File: config.mk
export PLATFORM = asap7
export DESIGN_NAME = dds_param_scheduler
export DESIGN_NICKNAME = d
export VERILOG_FILES = /design/src/rtl/dds_sched_pkg.sv /design/src/rtl/dds_cmd_fifo.sv /design/src/rtl/dds_param_scheduler.sv
export SDC_FILE = /design/constraint.sdc
export NUM_CORES = 2
export LEC_CHECK = 0
export ABC_AREA = 1
export ABC_CLOCK_PERIOD_IN_PS = 710
export BUFFER_PORTS_ARGS = -buffer_cell BUFx2_ASAP7_75t_R
export CAP_MARGIN = 30
export CORE_MARGIN = 2
export CORE_UTILIZATION = 50
export CORNER = TC
export CTS_CLUSTER_DIAMETER = 15
export DETAILED_ROUTE_END_ITERATION = 12
export GPL_ROUTABILITY_DRIVEN = 0
export PLACE_DENSITY = 0.72
export SLEW_MARGIN = 0
export SYNTH_ARGS = -nofsm -noshare
export SYNTH_HDL_FRONTEND = slang
export SYNTH_SLANG_ARGS = --single-unit
export TNS_END_PERCENT = 20
File: constraint.sdc
# times in ps, capacitances in fF
create_clock -name clk -period 710 [get_ports clk]
set_clock_uncertainty 5 [all_clocks]
set_input_delay 106.5 -clock clk [delete_from_list [all_inputs] [get_ports clk]]
set_output_delay 106.5 -clock clk [all_outputs]
set_load 1 [all_outputs]
File: src/rtl/dds_sched_pkg.sv
// rtl/dds_sched_pkg.sv - shared types and widths for the DDS parameter scheduler
package dds_sched_pkg;

    // Field widths of the queued command; the top-level width parameters must not exceed these.
    localparam int DDS_TS_W    = 48;
    localparam int DDS_FREQ_W  = 48;
    localparam int DDS_PHASE_W = 14;

    typedef enum logic [1:0] {
        ACC_HOLD = 2'd0,
        ACC_LOAD = 2'd1,
        ACC_ADD  = 2'd2,
        ACC_ZERO = 2'd3
    } accum_mode_e;

    typedef enum logic [1:0] {
        ST_IDLE = 2'd0,
        ST_LOAD = 2'd1,
        ST_WAIT = 2'd2
    } sched_state_e;

    typedef struct packed {
        logic [DDS_TS_W-1:0]    cmd_time;
        logic [DDS_FREQ_W-1:0]  freq;
        logic [DDS_PHASE_W-1:0] phase;
        logic [DDS_TS_W-1:0]    accum;
        accum_mode_e            mode;
    } dds_cmd_t;

endpackage

File: src/rtl/dds_cmd_fifo.sv
// rtl/dds_cmd_fifo.sv - synchronous FIFO of dds_cmd_t with full/empty flags
module dds_cmd_fifo
    import dds_sched_pkg::*;
#(
    parameter int DEPTH = 8
) (
    input  logic     clk,
    input  logic     reset,
    input  logic     push,
    input  logic     pop,
    input  dds_cmd_t wr_data,
    output dds_cmd_t rd_data,
    output logic     full,
    output logic     empty
);

    localparam int AW = $clog2(DEPTH);

    dds_cmd_t        mem_q [DEPTH];
    logic [AW:0]     wr_ptr_q, wr_ptr_d;
    logic [AW:0]     rd_ptr_q, rd_ptr_d;
    logic            do_push, do_pop;

    // Extra pointer MSB distinguishes full from empty when the indices match.
    assign empty   = (wr_ptr_q == rd_ptr_q);
    assign full    = (wr_ptr_q[AW-1:0] == rd_ptr_q[AW-1:0]) && (wr_ptr_q[AW] != rd_ptr_q[AW]);
    assign do_push = push && !full;
    assign do_pop  = pop && !empty;
    assign rd_data = mem_q[rd_ptr_q[AW-1:0]];

    always_comb begin
        wr_ptr_d = wr_ptr_q;
        rd_ptr_d = rd_ptr_q;
        if (do_push) begin
            wr_ptr_d = wr_ptr_q + 1'b1;
        end
        if (do_pop) begin
            rd_ptr_d = rd_ptr_q + 1'b1;
        end
    end

    always_ff @(posedge clk) begin
        if (reset) begin
            wr_ptr_q <= '0;
            rd_ptr_q <= '0;
        end else begin
            wr_ptr_q <= wr_ptr_d;
            rd_ptr_q <= rd_ptr_d;
        end
    end

    always_ff @(posedge clk) begin
        if (do_push) begin
            mem_q[wr_ptr_q[AW-1:0]] <= wr_data;
        end
    end

endmodule

File: src/rtl/dds_param_scheduler.sv
// rtl/dds_param_scheduler.sv - timed DDS operand scheduler with 48-bit timestamp counter
// Optional LATE_DROP_EN: late commands are discarded instead of applied immediately.
module dds_param_scheduler
    import dds_sched_pkg::*;
#(
    parameter int FIFO_DEPTH = 8,
    parameter int TS_W       = 48,
    parameter int FREQ_W     = 48,
    parameter int PHASE_W    = 14
) (
    input  logic               clk,
    input  logic               reset,
    input  logic               run,
    input  logic               counter_clear,
    input  logic               s_cmd_valid,
    output logic               s_cmd_ready,
    input  logic [TS_W-1:0]    s_cmd_time,
    input  logic [FREQ_W-1:0]  s_cmd_freq,
    input  logic [PHASE_W-1:0] s_cmd_phase,
    input  logic [TS_W-1:0]    s_cmd_accum,
    input  logic [1:0]         s_cmd_mode,
    input  logic               late_clear,
    output logic [TS_W-1:0]    timestamp,
    output logic [TS_W-1:0]    time_offset,
    output logic [FREQ_W-1:0]  freq,
    output logic [PHASE_W-1:0] phase,
    output logic [TS_W-1:0]    accum_phase,
    output logic               update_pulse,
    output logic               late_error,
    output logic               busy
);

    sched_state_e        state_q, state_d;
    dds_cmd_t            pend_q, pend_d;
    logic [TS_W-1:0]     ts_q, ts_d;
    logic [TS_W-1:0]     toff_q, toff_d;
    logic [FREQ_W-1:0]   freq_q, freq_d;
    logic [PHASE_W-1:0]  phase_q, phase_d;
    logic [TS_W-1:0]     accum_q, accum_d;
    logic                update_q, update_d;
    logic                late_q, late_d;
    logic                rdy_en_q, rdy_en_d;

    dds_cmd_t            cmd_in, head;
    logic                fifo_full, fifo_empty, push, pop, apply;
    logic [TS_W-1:0]     p_time, p_accum, diff;
    logic [FREQ_W-1:0]   p_freq;
    logic [PHASE_W-1:0]  p_phase;
    accum_mode_e         p_mode;

    assign s_cmd_ready = rdy_en_q && !fifo_full;
    assign push        = s_cmd_valid && s_cmd_ready;
    assign pop         = (state_q == ST_LOAD);
    assign busy        = !fifo_empty || (state_q != ST_IDLE);

    always_comb begin
        cmd_in          = '0;
        cmd_in.cmd_time = DDS_TS_W'(s_cmd_time);
        cmd_in.freq     = DDS_FREQ_W'(s_cmd_freq);
        cmd_in.phase    = DDS_PHASE_W'(s_cmd_phase);
        cmd_in.accum    = DDS_TS_W'(s_cmd_accum);
        cmd_in.mode     = accum_mode_e'(s_cmd_mode);
    end

    dds_cmd_fifo #(
        .DEPTH (FIFO_DEPTH)
    ) u_fifo (
        .clk     (clk),
        .reset   (reset),
        .push    (push),
        .pop     (pop),
        .wr_data (cmd_in),
        .rd_data (head),
        .full    (fifo_full),
        .empty   (fifo_empty)
    );

    assign p_time  = pend_q.cmd_time[TS_W-1:0];
    assign p_freq  = pend_q.freq[FREQ_W-1:0];
    assign p_phase = pend_q.phase[PHASE_W-1:0];
    assign p_accum = pend_q.accum[TS_W-1:0];
    assign p_mode  = pend_q.mode;

    always_comb begin
        ts_d = ts_q;
        if (counter_clear) begin
            ts_d = '0;
        end else if (run) begin
            ts_d = ts_q + TS_W'(1);
        end
    end

    // Compared against the next counter value so the operands land on the same edge as timestamp==cmd_time.
    assign diff = p_time - ts_d;

    always_comb begin
        state_d  = state_q;
        pend_d   = pend_q;
        toff_d   = toff_q;
        freq_d   = freq_q;
        phase_d  = phase_q;
        accum_d  = accum_q;
        update_d = 1'b0;
        late_d   = late_q;
        rdy_en_d = 1'b1;
        apply    = 1'b0;

        if (late_clear) begin
            late_d = 1'b0;
        end

        case (state_q)
            ST_IDLE: begin
                if (!fifo_empty) begin
                    state_d = ST_LOAD;
                end
            end
            ST_LOAD: begin
                pend_d  = head;
                state_d = ST_WAIT;
            end
            ST_WAIT: begin
                if (diff == '0) begin
                    apply   = 1'b1;
                    state_d = ST_IDLE;
                end else if (diff[TS_W-1]) begin
                    late_d  = 1'b1;
                    state_d = ST_IDLE;
`ifdef LATE_DROP_EN
                    apply   = 1'b0;
`else
                    apply   = 1'b1;
`endif
                end
            end
            default: begin
                state_d = ST_IDLE;
            end
        endcase

        if (apply) begin
            toff_d   = p_time;
            freq_d   = p_freq;
            phase_d  = p_phase;
            update_d = 1'b1;
            case (p_mode)
                ACC_HOLD: accum_d = accum_q;
                ACC_LOAD: accum_d = p_accum;
                ACC_ADD:  accum_d = accum_q + p_accum;
                ACC_ZERO: accum_d = '0;
            endcase
        end
    end

    always_ff @(posedge clk) begin
        if (reset) begin
            state_q  <= ST_IDLE;
            pend_q   <= '0;
            ts_q     <= '0;
            toff_q   <= '0;
            freq_q   <= '0;
            phase_q  <= '0;
            accum_q  <= '0;
            update_q <= 1'b0;
            late_q   <= 1'b0;
            rdy_en_q <= 1'b0;
        end else begin
            state_q  <= state_d;
            pend_q   <= pend_d;
            ts_q     <= ts_d;
            toff_q   <= toff_d;
            freq_q   <= freq_d;
            phase_q  <= phase_d;
            accum_q  <= accum_d;
            update_q <= update_d;
            late_q   <= late_d;
            rdy_en_q <= rdy_en_d;
        end
    end

    assign timestamp    = ts_q;
    assign time_offset  = toff_q;
    assign freq         = freq_q;
    assign phase        = phase_q;
    assign accum_phase  = accum_q;
    assign update_pulse = update_q;
    assign late_error   = late_q;

endmodule

[Yosys cells after proc, flatten, opt, wreduce, memory -nomap -nowiden]
Memory sizes are Yosys's and may differ from the RTL's. A register that Yosys moved wholly into a read port is not among the register bits.
Cells that the tools add are included.
Word-level totals
  RAM bits: 1280
  memories: 1
  register bits: 219
  input port bits: 166
  output and inout bits: 210
  logic and storage cells: 60
Memories
  u_fifo.mem_q: depth 8, width 160, rd ports 1, clocked after Yosys merged registers in 1, wr ports 1, RTL line dds_cmd_fifo.sv:19  | dds_cmd_t mem_q [DEPTH];
Cells by class
  reductions and logical operators: 14
  $add $sub $neg: 5
  muxes and demuxes: 18
  bitwise operators: 1
  equal/unequal tests: 10
Operator list (number)
  $pmux W48 S3: 1
  $mux W48: 2
  $add A48 B1 Y48 const B: 1
  $add A48 B48 Y48: 1
  $logic_not A48 Y1: 1
  $sub A48 B48 Y48: 1
  $mux W1: 11
  $add A4 B1 Y4 const B: 2
  $eq A2 B2 Y1 const B: 3
  $mux W2: 3
  $pmux W2 S3: 1
  $logic_and A1 B1 Y1: 5
  $eq A2 B1 Y1 const B: 2
  $eq A4 B4 Y1: 1
  $logic_not A2 Y1: 2
  $reduce_and A2 Y1: 2
  $eq A3 B3 Y1: 1
  $ne A3 B3 Y1 const B: 1
  $logic_not A1 Y1: 2
  $ne A2 B2 Y1 const B: 1
  $reduce_bool A2 Y1: 1
  $logic_or A1 B1 Y1: 1
  $ne A1 B1 Y1: 1
  $not A1 Y1: 1

[Longest topological paths before layout]
  depth in word-level cells: 8
  depth in mapped cells: 30
  mapped depth without buffers: 27

[By module]
From an unflattened synthesis, not the netlist that was laid out.
Unflattened totals
  cells, all modules: 12322
  area, all modules: 1525.622 µm²
Modules (own cells, without submodules)
  dds_cmd_fifo: area each 1116.988 µm², sequential area each 376.456 µm², cells an instance 8852, instances 1
  dds_param_scheduler: area each 408.634 µm², sequential area each 108.184 µm², cells an instance 3470, instances 1

[Worst setup path before layout]
No wires, ideal clock.
  path type: input to register
  from: input run
  to: register toff_q[3] (netlist: time_offset[3])
  library setup time: 20.1 ps
  data required time: 684.9 ps
  setup slack: -11.5 ps
  path buffers: 3
  arrival time: 696.5 ps
  cell stages on the path: 28
  path through: BUFx6f -> INVx5 -> NOR2x2 -> NAND2x2 -> NOR2x2 -> NAND3x2 -> NOR2x1 -> XOR2x2 -> OAI21x1 -> NAND2x2 -> INVx2 -> OAI21x1 -> NOR2x1 -> NAND2x1 -> NOR2x1 -> NAND2x1 -> INVx1 -> OAI21x1 -> NAND2x1 -> NAND2x1 -> NOR2x1 -> NAND3x1 -> OAI21x1 -> NAND2x2 -> BUFx12f -> BUFx6f -> NOR2x1 -> NOR2x2
On the way
  word-level cells in the longest chain between the ends: 6
  elaborated cells between the ends (all ways): 7
  those cells by class: 1 x add/sub; 5 x mux; 1 x reduce/logical
Ends and longest elaborated chain
  from (decl): RTL line dds_param_scheduler.sv:13  | input logic run,
  $mux W48 (*): RTL line dds_param_scheduler.sv:88  | end else if (run) begin
  $mux W48 (*): RTL line dds_param_scheduler.sv:86  | if (counter_clear) begin
  $sub A48 B48 Y48 (*): RTL line dds_param_scheduler.sv:94  | assign diff = p_time - ts_d;
  $logic_not A48 Y1 or $mux W1 (tied branches): RTL line dds_param_scheduler.sv:123, dds_param_scheduler.sv:126
  $mux W1 (*): RTL line dds_param_scheduler.sv:123  | if (diff == '0) begin
  $mux W1 (*): RTL line dds_param_scheduler.sv:112  | case (state_q)
  to (signal assigned): RTL line dds_param_scheduler.sv:171  | toff_q <= toff_d;
  to (decl): RTL line dds_param_scheduler.sv:36  | logic [TS_W-1:0] toff_q, toff_d;
Every way passes the cells marked *; elsewhere a longest branch is shown, timed or not.
A chain may end at the register's enable or synchronous reset.

[Final worst setup path]
  from: register ts_q[1] (netlist: timestamp[1])
  to: register freq_q[22] (netlist: freq[22])
On the way
  word-level cells in the longest chain between the ends: 7
  elaborated cells between the ends (all ways): 8
  those cells by class: 2 x add/sub; 5 x mux; 1 x reduce/logical
Ends and longest elaborated chain
  from (decl): RTL line dds_param_scheduler.sv:35  | logic [TS_W-1:0] ts_q, ts_d;
  from (signal assigned): RTL line dds_param_scheduler.sv:170  | ts_q <= ts_d;
  $add A48 B1 Y48: RTL line dds_param_scheduler.sv:89  | ts_d = ts_q + TS_W'(1);
  $mux W48 (*): RTL line dds_param_scheduler.sv:88
  $mux W48 (*): RTL line dds_param_scheduler.sv:86
  $sub A48 B48 Y48 (*): RTL line dds_param_scheduler.sv:94
  $logic_not A48 Y1 or $mux W1 (tied branches): RTL line dds_param_scheduler.sv:123, dds_param_scheduler.sv:126
  $mux W1 (*): RTL line dds_param_scheduler.sv:123
  $mux W1 (*): RTL line dds_param_scheduler.sv:112
  to (signal assigned): RTL line dds_param_scheduler.sv:172  | freq_q <= freq_d;
  to (decl): RTL line dds_param_scheduler.sv:37  | logic [FREQ_W-1:0] freq_q, freq_d;
Marks and branches as above.

==> results.yml <==
cells_and_area:
  syn2layout_area_growth_pct: 7.93
  final_util_pct: 54.5
  drive_gt1_share_pct: 22.7
  nFillCells: 11721
  n_antenna_cell: 0
  final_nets: 9885
  stdcell_count: 10237
clock_network:
  cts_root_buf: "BUFx16f"
  insertion_delay_ps: 106
  ctsHtreeMaxLevel: 3
  cts.path.max_buffers: 3
  cts_tree: "built"
  clk_transition_reported_paths_ps: 18
  cts_buffers: 90
  numClockSinks: 1659
  cts-hold-fix-buffers: 0
sta:
  period_minus_slack_ps: 729
  slew_violations: 0
  fin_ws_ps: -18.7
  tns_ps: -583
  clock.fmax_ghz: 1.37
  relSlewSlack_pct: 12.3
  hold_ws_ps: 27.1
  finalCritPeriodShare_pct: 103
  setup_viol: 74
  rsz0062_at_grt: "yes"
  hold_viol: 0
  worst_slew_pin_slew_ps: 281
routing:
  wl_m4_mm: 3.23
  viasPerCell: 8.07
  drtIter0Drc: 2030
  drc: 0
  vias: 82579
  post_drt_wl_per_cell_um: 2.78
  drt_pass1_iterations: 5
  wl_m3_mm: 12.8
  route.layer.m2.wl_mm: 11.4
  antenna_left: 0
  wl_mm: 28.4
critical_path:
  path_max_fanout: 24
  ff2ff_setup_slack_ps: -19
  critPathArrivalTime_ps: 810
  cp.required_ps: 791
  endpoint_kind: "register"
  slowest_stage: "DFFHQNx1"
  slowest_delay_ps: 74
  path_class: "register to register"
  startpoint_type: "register"
grt:
  use_m3_pct: 22.5
  grt_max_degree: 142
  use_m4_pct: 2.97
  grt-busiest-layer: "M2"
  gr-usage-m2_pct: 29.4
  grt_pass1_vias: 74199
  grt_pass1_wl_mm: 42.2
  overflow: 0
  grt.total_usage_pct: 11.8
floorplan:
  die_area_sq_um: 2780
  num_rows: 179
  core-area_sq_um: 2350
  die_x_um: 52.7
  die_h_um: 52.7
  start_util_pct: 50.5
  io_pins: 376
power_and_ir_drop:
  vdd_ir_drop_max_mv: 3.59
  p_sw_mw: 1.94
  switching_share_pct: 26.3
  comb_power_share_pct: 20.3
  seq_power_share_pct: 46.7
  p_leak_nw: 1280
  powerDensity_nw_per_um2: 5770
  power.clock.fraction_pct: 33.1
  power_mw: 7.40
  p_int_mw: 5.46
logic_synthesis:
  ys_async_sr_fraction_pct: 0
  syn_area_sq_um: 1190
  netlist_instances: 9384
  synth_cell_type_count: 44
  synth.largest_area_cell: "DFFHQNx1"
  synth-seq-cells: 1659
  synthTopCellsByArea: "DFFHQNx1, AO21x1, NOR2x1, BUFx2, AOI21x1"
  ys_warn_count: 1
  syn-num-nets: 9551
  yosysMostFrequentCell: "AO21x1"
  synth_top_area_share_pct: 40.7
  syn_avg_cell_area_sq_um: 0.127
  ys.flop_type: "DFFHQNx1"
  synth_common_cells: "AO21x1, NOR2x1, DFFHQNx1"
  synth_seq_area_share_pct: 40.7
run_status:
  status: "finished with violations"
  violations: "setup timing"
placed_design:
  dp_cells: 10030
  port_buffers: 375
  dp_hpwl_mm: 18.7
worst_hold_path:
  hp-class: "input port to register"
flow_run:
  drv_cap: 0
==> cells in the final DEF, fill, tap and decap left out, types with 13 or more instances in the layout <==
cell and n:
AND2x2 170, AND3x1 49, AO21x1 2103, AO21x2 22
AO22x1 26, AOI21x1 342, BUFx10 24, BUFx2 387
BUFx24 85, BUFx3 408, BUFx4f 13, BUFx6f 69
DFFHQNx1 1653, INVx1 583, INVx3 13, NAND2x1 434
NAND2x2 37, NAND3x1 68, NOR2x1 1834, NOR2x2 79
NOR3x1 28, OA211x2 323, OA21x2 344, OAI21x1 249
OR3x1 167, XNOR2x2 23, XOR2x2 137
==> worst max-delay path: cells and delay by family (launching register included) <==
| kind | cells | cell delay, ps |
|---|---|---|
| simple gates | 13 | 215 |
| xor+xnor | 1 | 27 |
| compound gates | 7 | 153 |
| flops | 1 | 74 |
| buf+inv | 9 | 207 |
==> cells by family after synthesis <==
| logic type | Yosys count | share of synthesized area, % |
|---|---|---|
| AOI/OAI and AO/OA | 3429 | 28.1 |
| and+or+nand+nor | 2890 | 22.4 |
| DFF | 1659 | 40.7 |
| buffers and inverters | 1232 | 6.38 |
| xor gates and xnor gates | 162 | 2.19 |
| adders and majority gates | 12 | 0.139 |
==> layout make-up <==
| class | instances | area, sq um | share of cell area, % |
|---|---|---|---|
| repair buffers | 875 | 78.3 | 6.11 |
| multi-input cells | 6493 | 631 | 49.2 |
| clock buffers | 130 | 44.7 | 3.49 |
| well taps | 448 | 13.1 | 1.02 |
| clock inverters | 33 | 4.46 | 0.348 |
| inverters | 599 | 26.7 | 2.08 |
| flip-flops and latches | 1659 | 484 | 37.8 |
==> sequential cells by signal (all words and copies together), names as in the netlist <==
register	cells
u_fifo.mem_q	1280
accum_phase	48
freq	48
p_accum	48
p_freq	48
p_time	48
time_offset	48
timestamp	48
p_phase	14
phase	14
u_fifo.rd_ptr_q	4
u_fifo.wr_ptr_q	4
p_mode	2
state_q	2
late_error	1
rdy_en_q	1
update_pulse	1
==> metal layers <==
metal | vias to the layer above | part of all wire, %
M1 | 31804 | -
M2 | 45551 | 40
M3 | 4784 | 45
M4 | 430 | 11
M5 | 10 | 3.3
M6 | 0 | 0.0070
M7 | - | 0
==> metrics by stage <==
step                      setup slack (ps)  cell area, sq um
after CTS                            -3.54              1280
after detailed placement             -57.2              1220
after global placement               -49.8              1220
after floorplan                      -4.70              1190
final                                -18.7              1280
after global routing                 -38.0              1280
==> power groups by stage <==
stage	Clock, mW	Combinational (mW)	Sequential, mW
4_1_cts	2.46	1.48	3.46
5_1_grt	2.53	1.57	3.46
3_5_place_dp	0	1.47	3.55
3_3_place_gp	0	1.46	3.54
2_1_floorplan	0	1.22	3.52
6_report	2.45	1.50	3.45
==> path summary, 6_finish.rpt <==
kind / start / endpoint / cells past startpoint
hold reg to reg: p_phase[0]$_SDFFE_PP0P_ / phase[0]$_SDFFE_PP0P_ / 3
setup / recovery: timestamp[1]$_SDFF_PP0_ / freq[22]$_SDFFE_PP0P_ / 30
hold / removal: s_cmd_freq[2] / u_fifo.mem_q[0][66]$_DFFE_PP_ / 2
setup reg to reg: timestamp[1]$_SDFF_PP0_ / freq[22]$_SDFFE_PP0P_ / 30
==> timing repair <==
item / in CTS / in global routing
pin swaps: 4 / 34
setup buffers: 6 / 35
setup endpoints to repair: 156 / 158
cloned: 0 / 2
gates resized for setup: 10 / 44
Power figures use the tool's default switching activity.
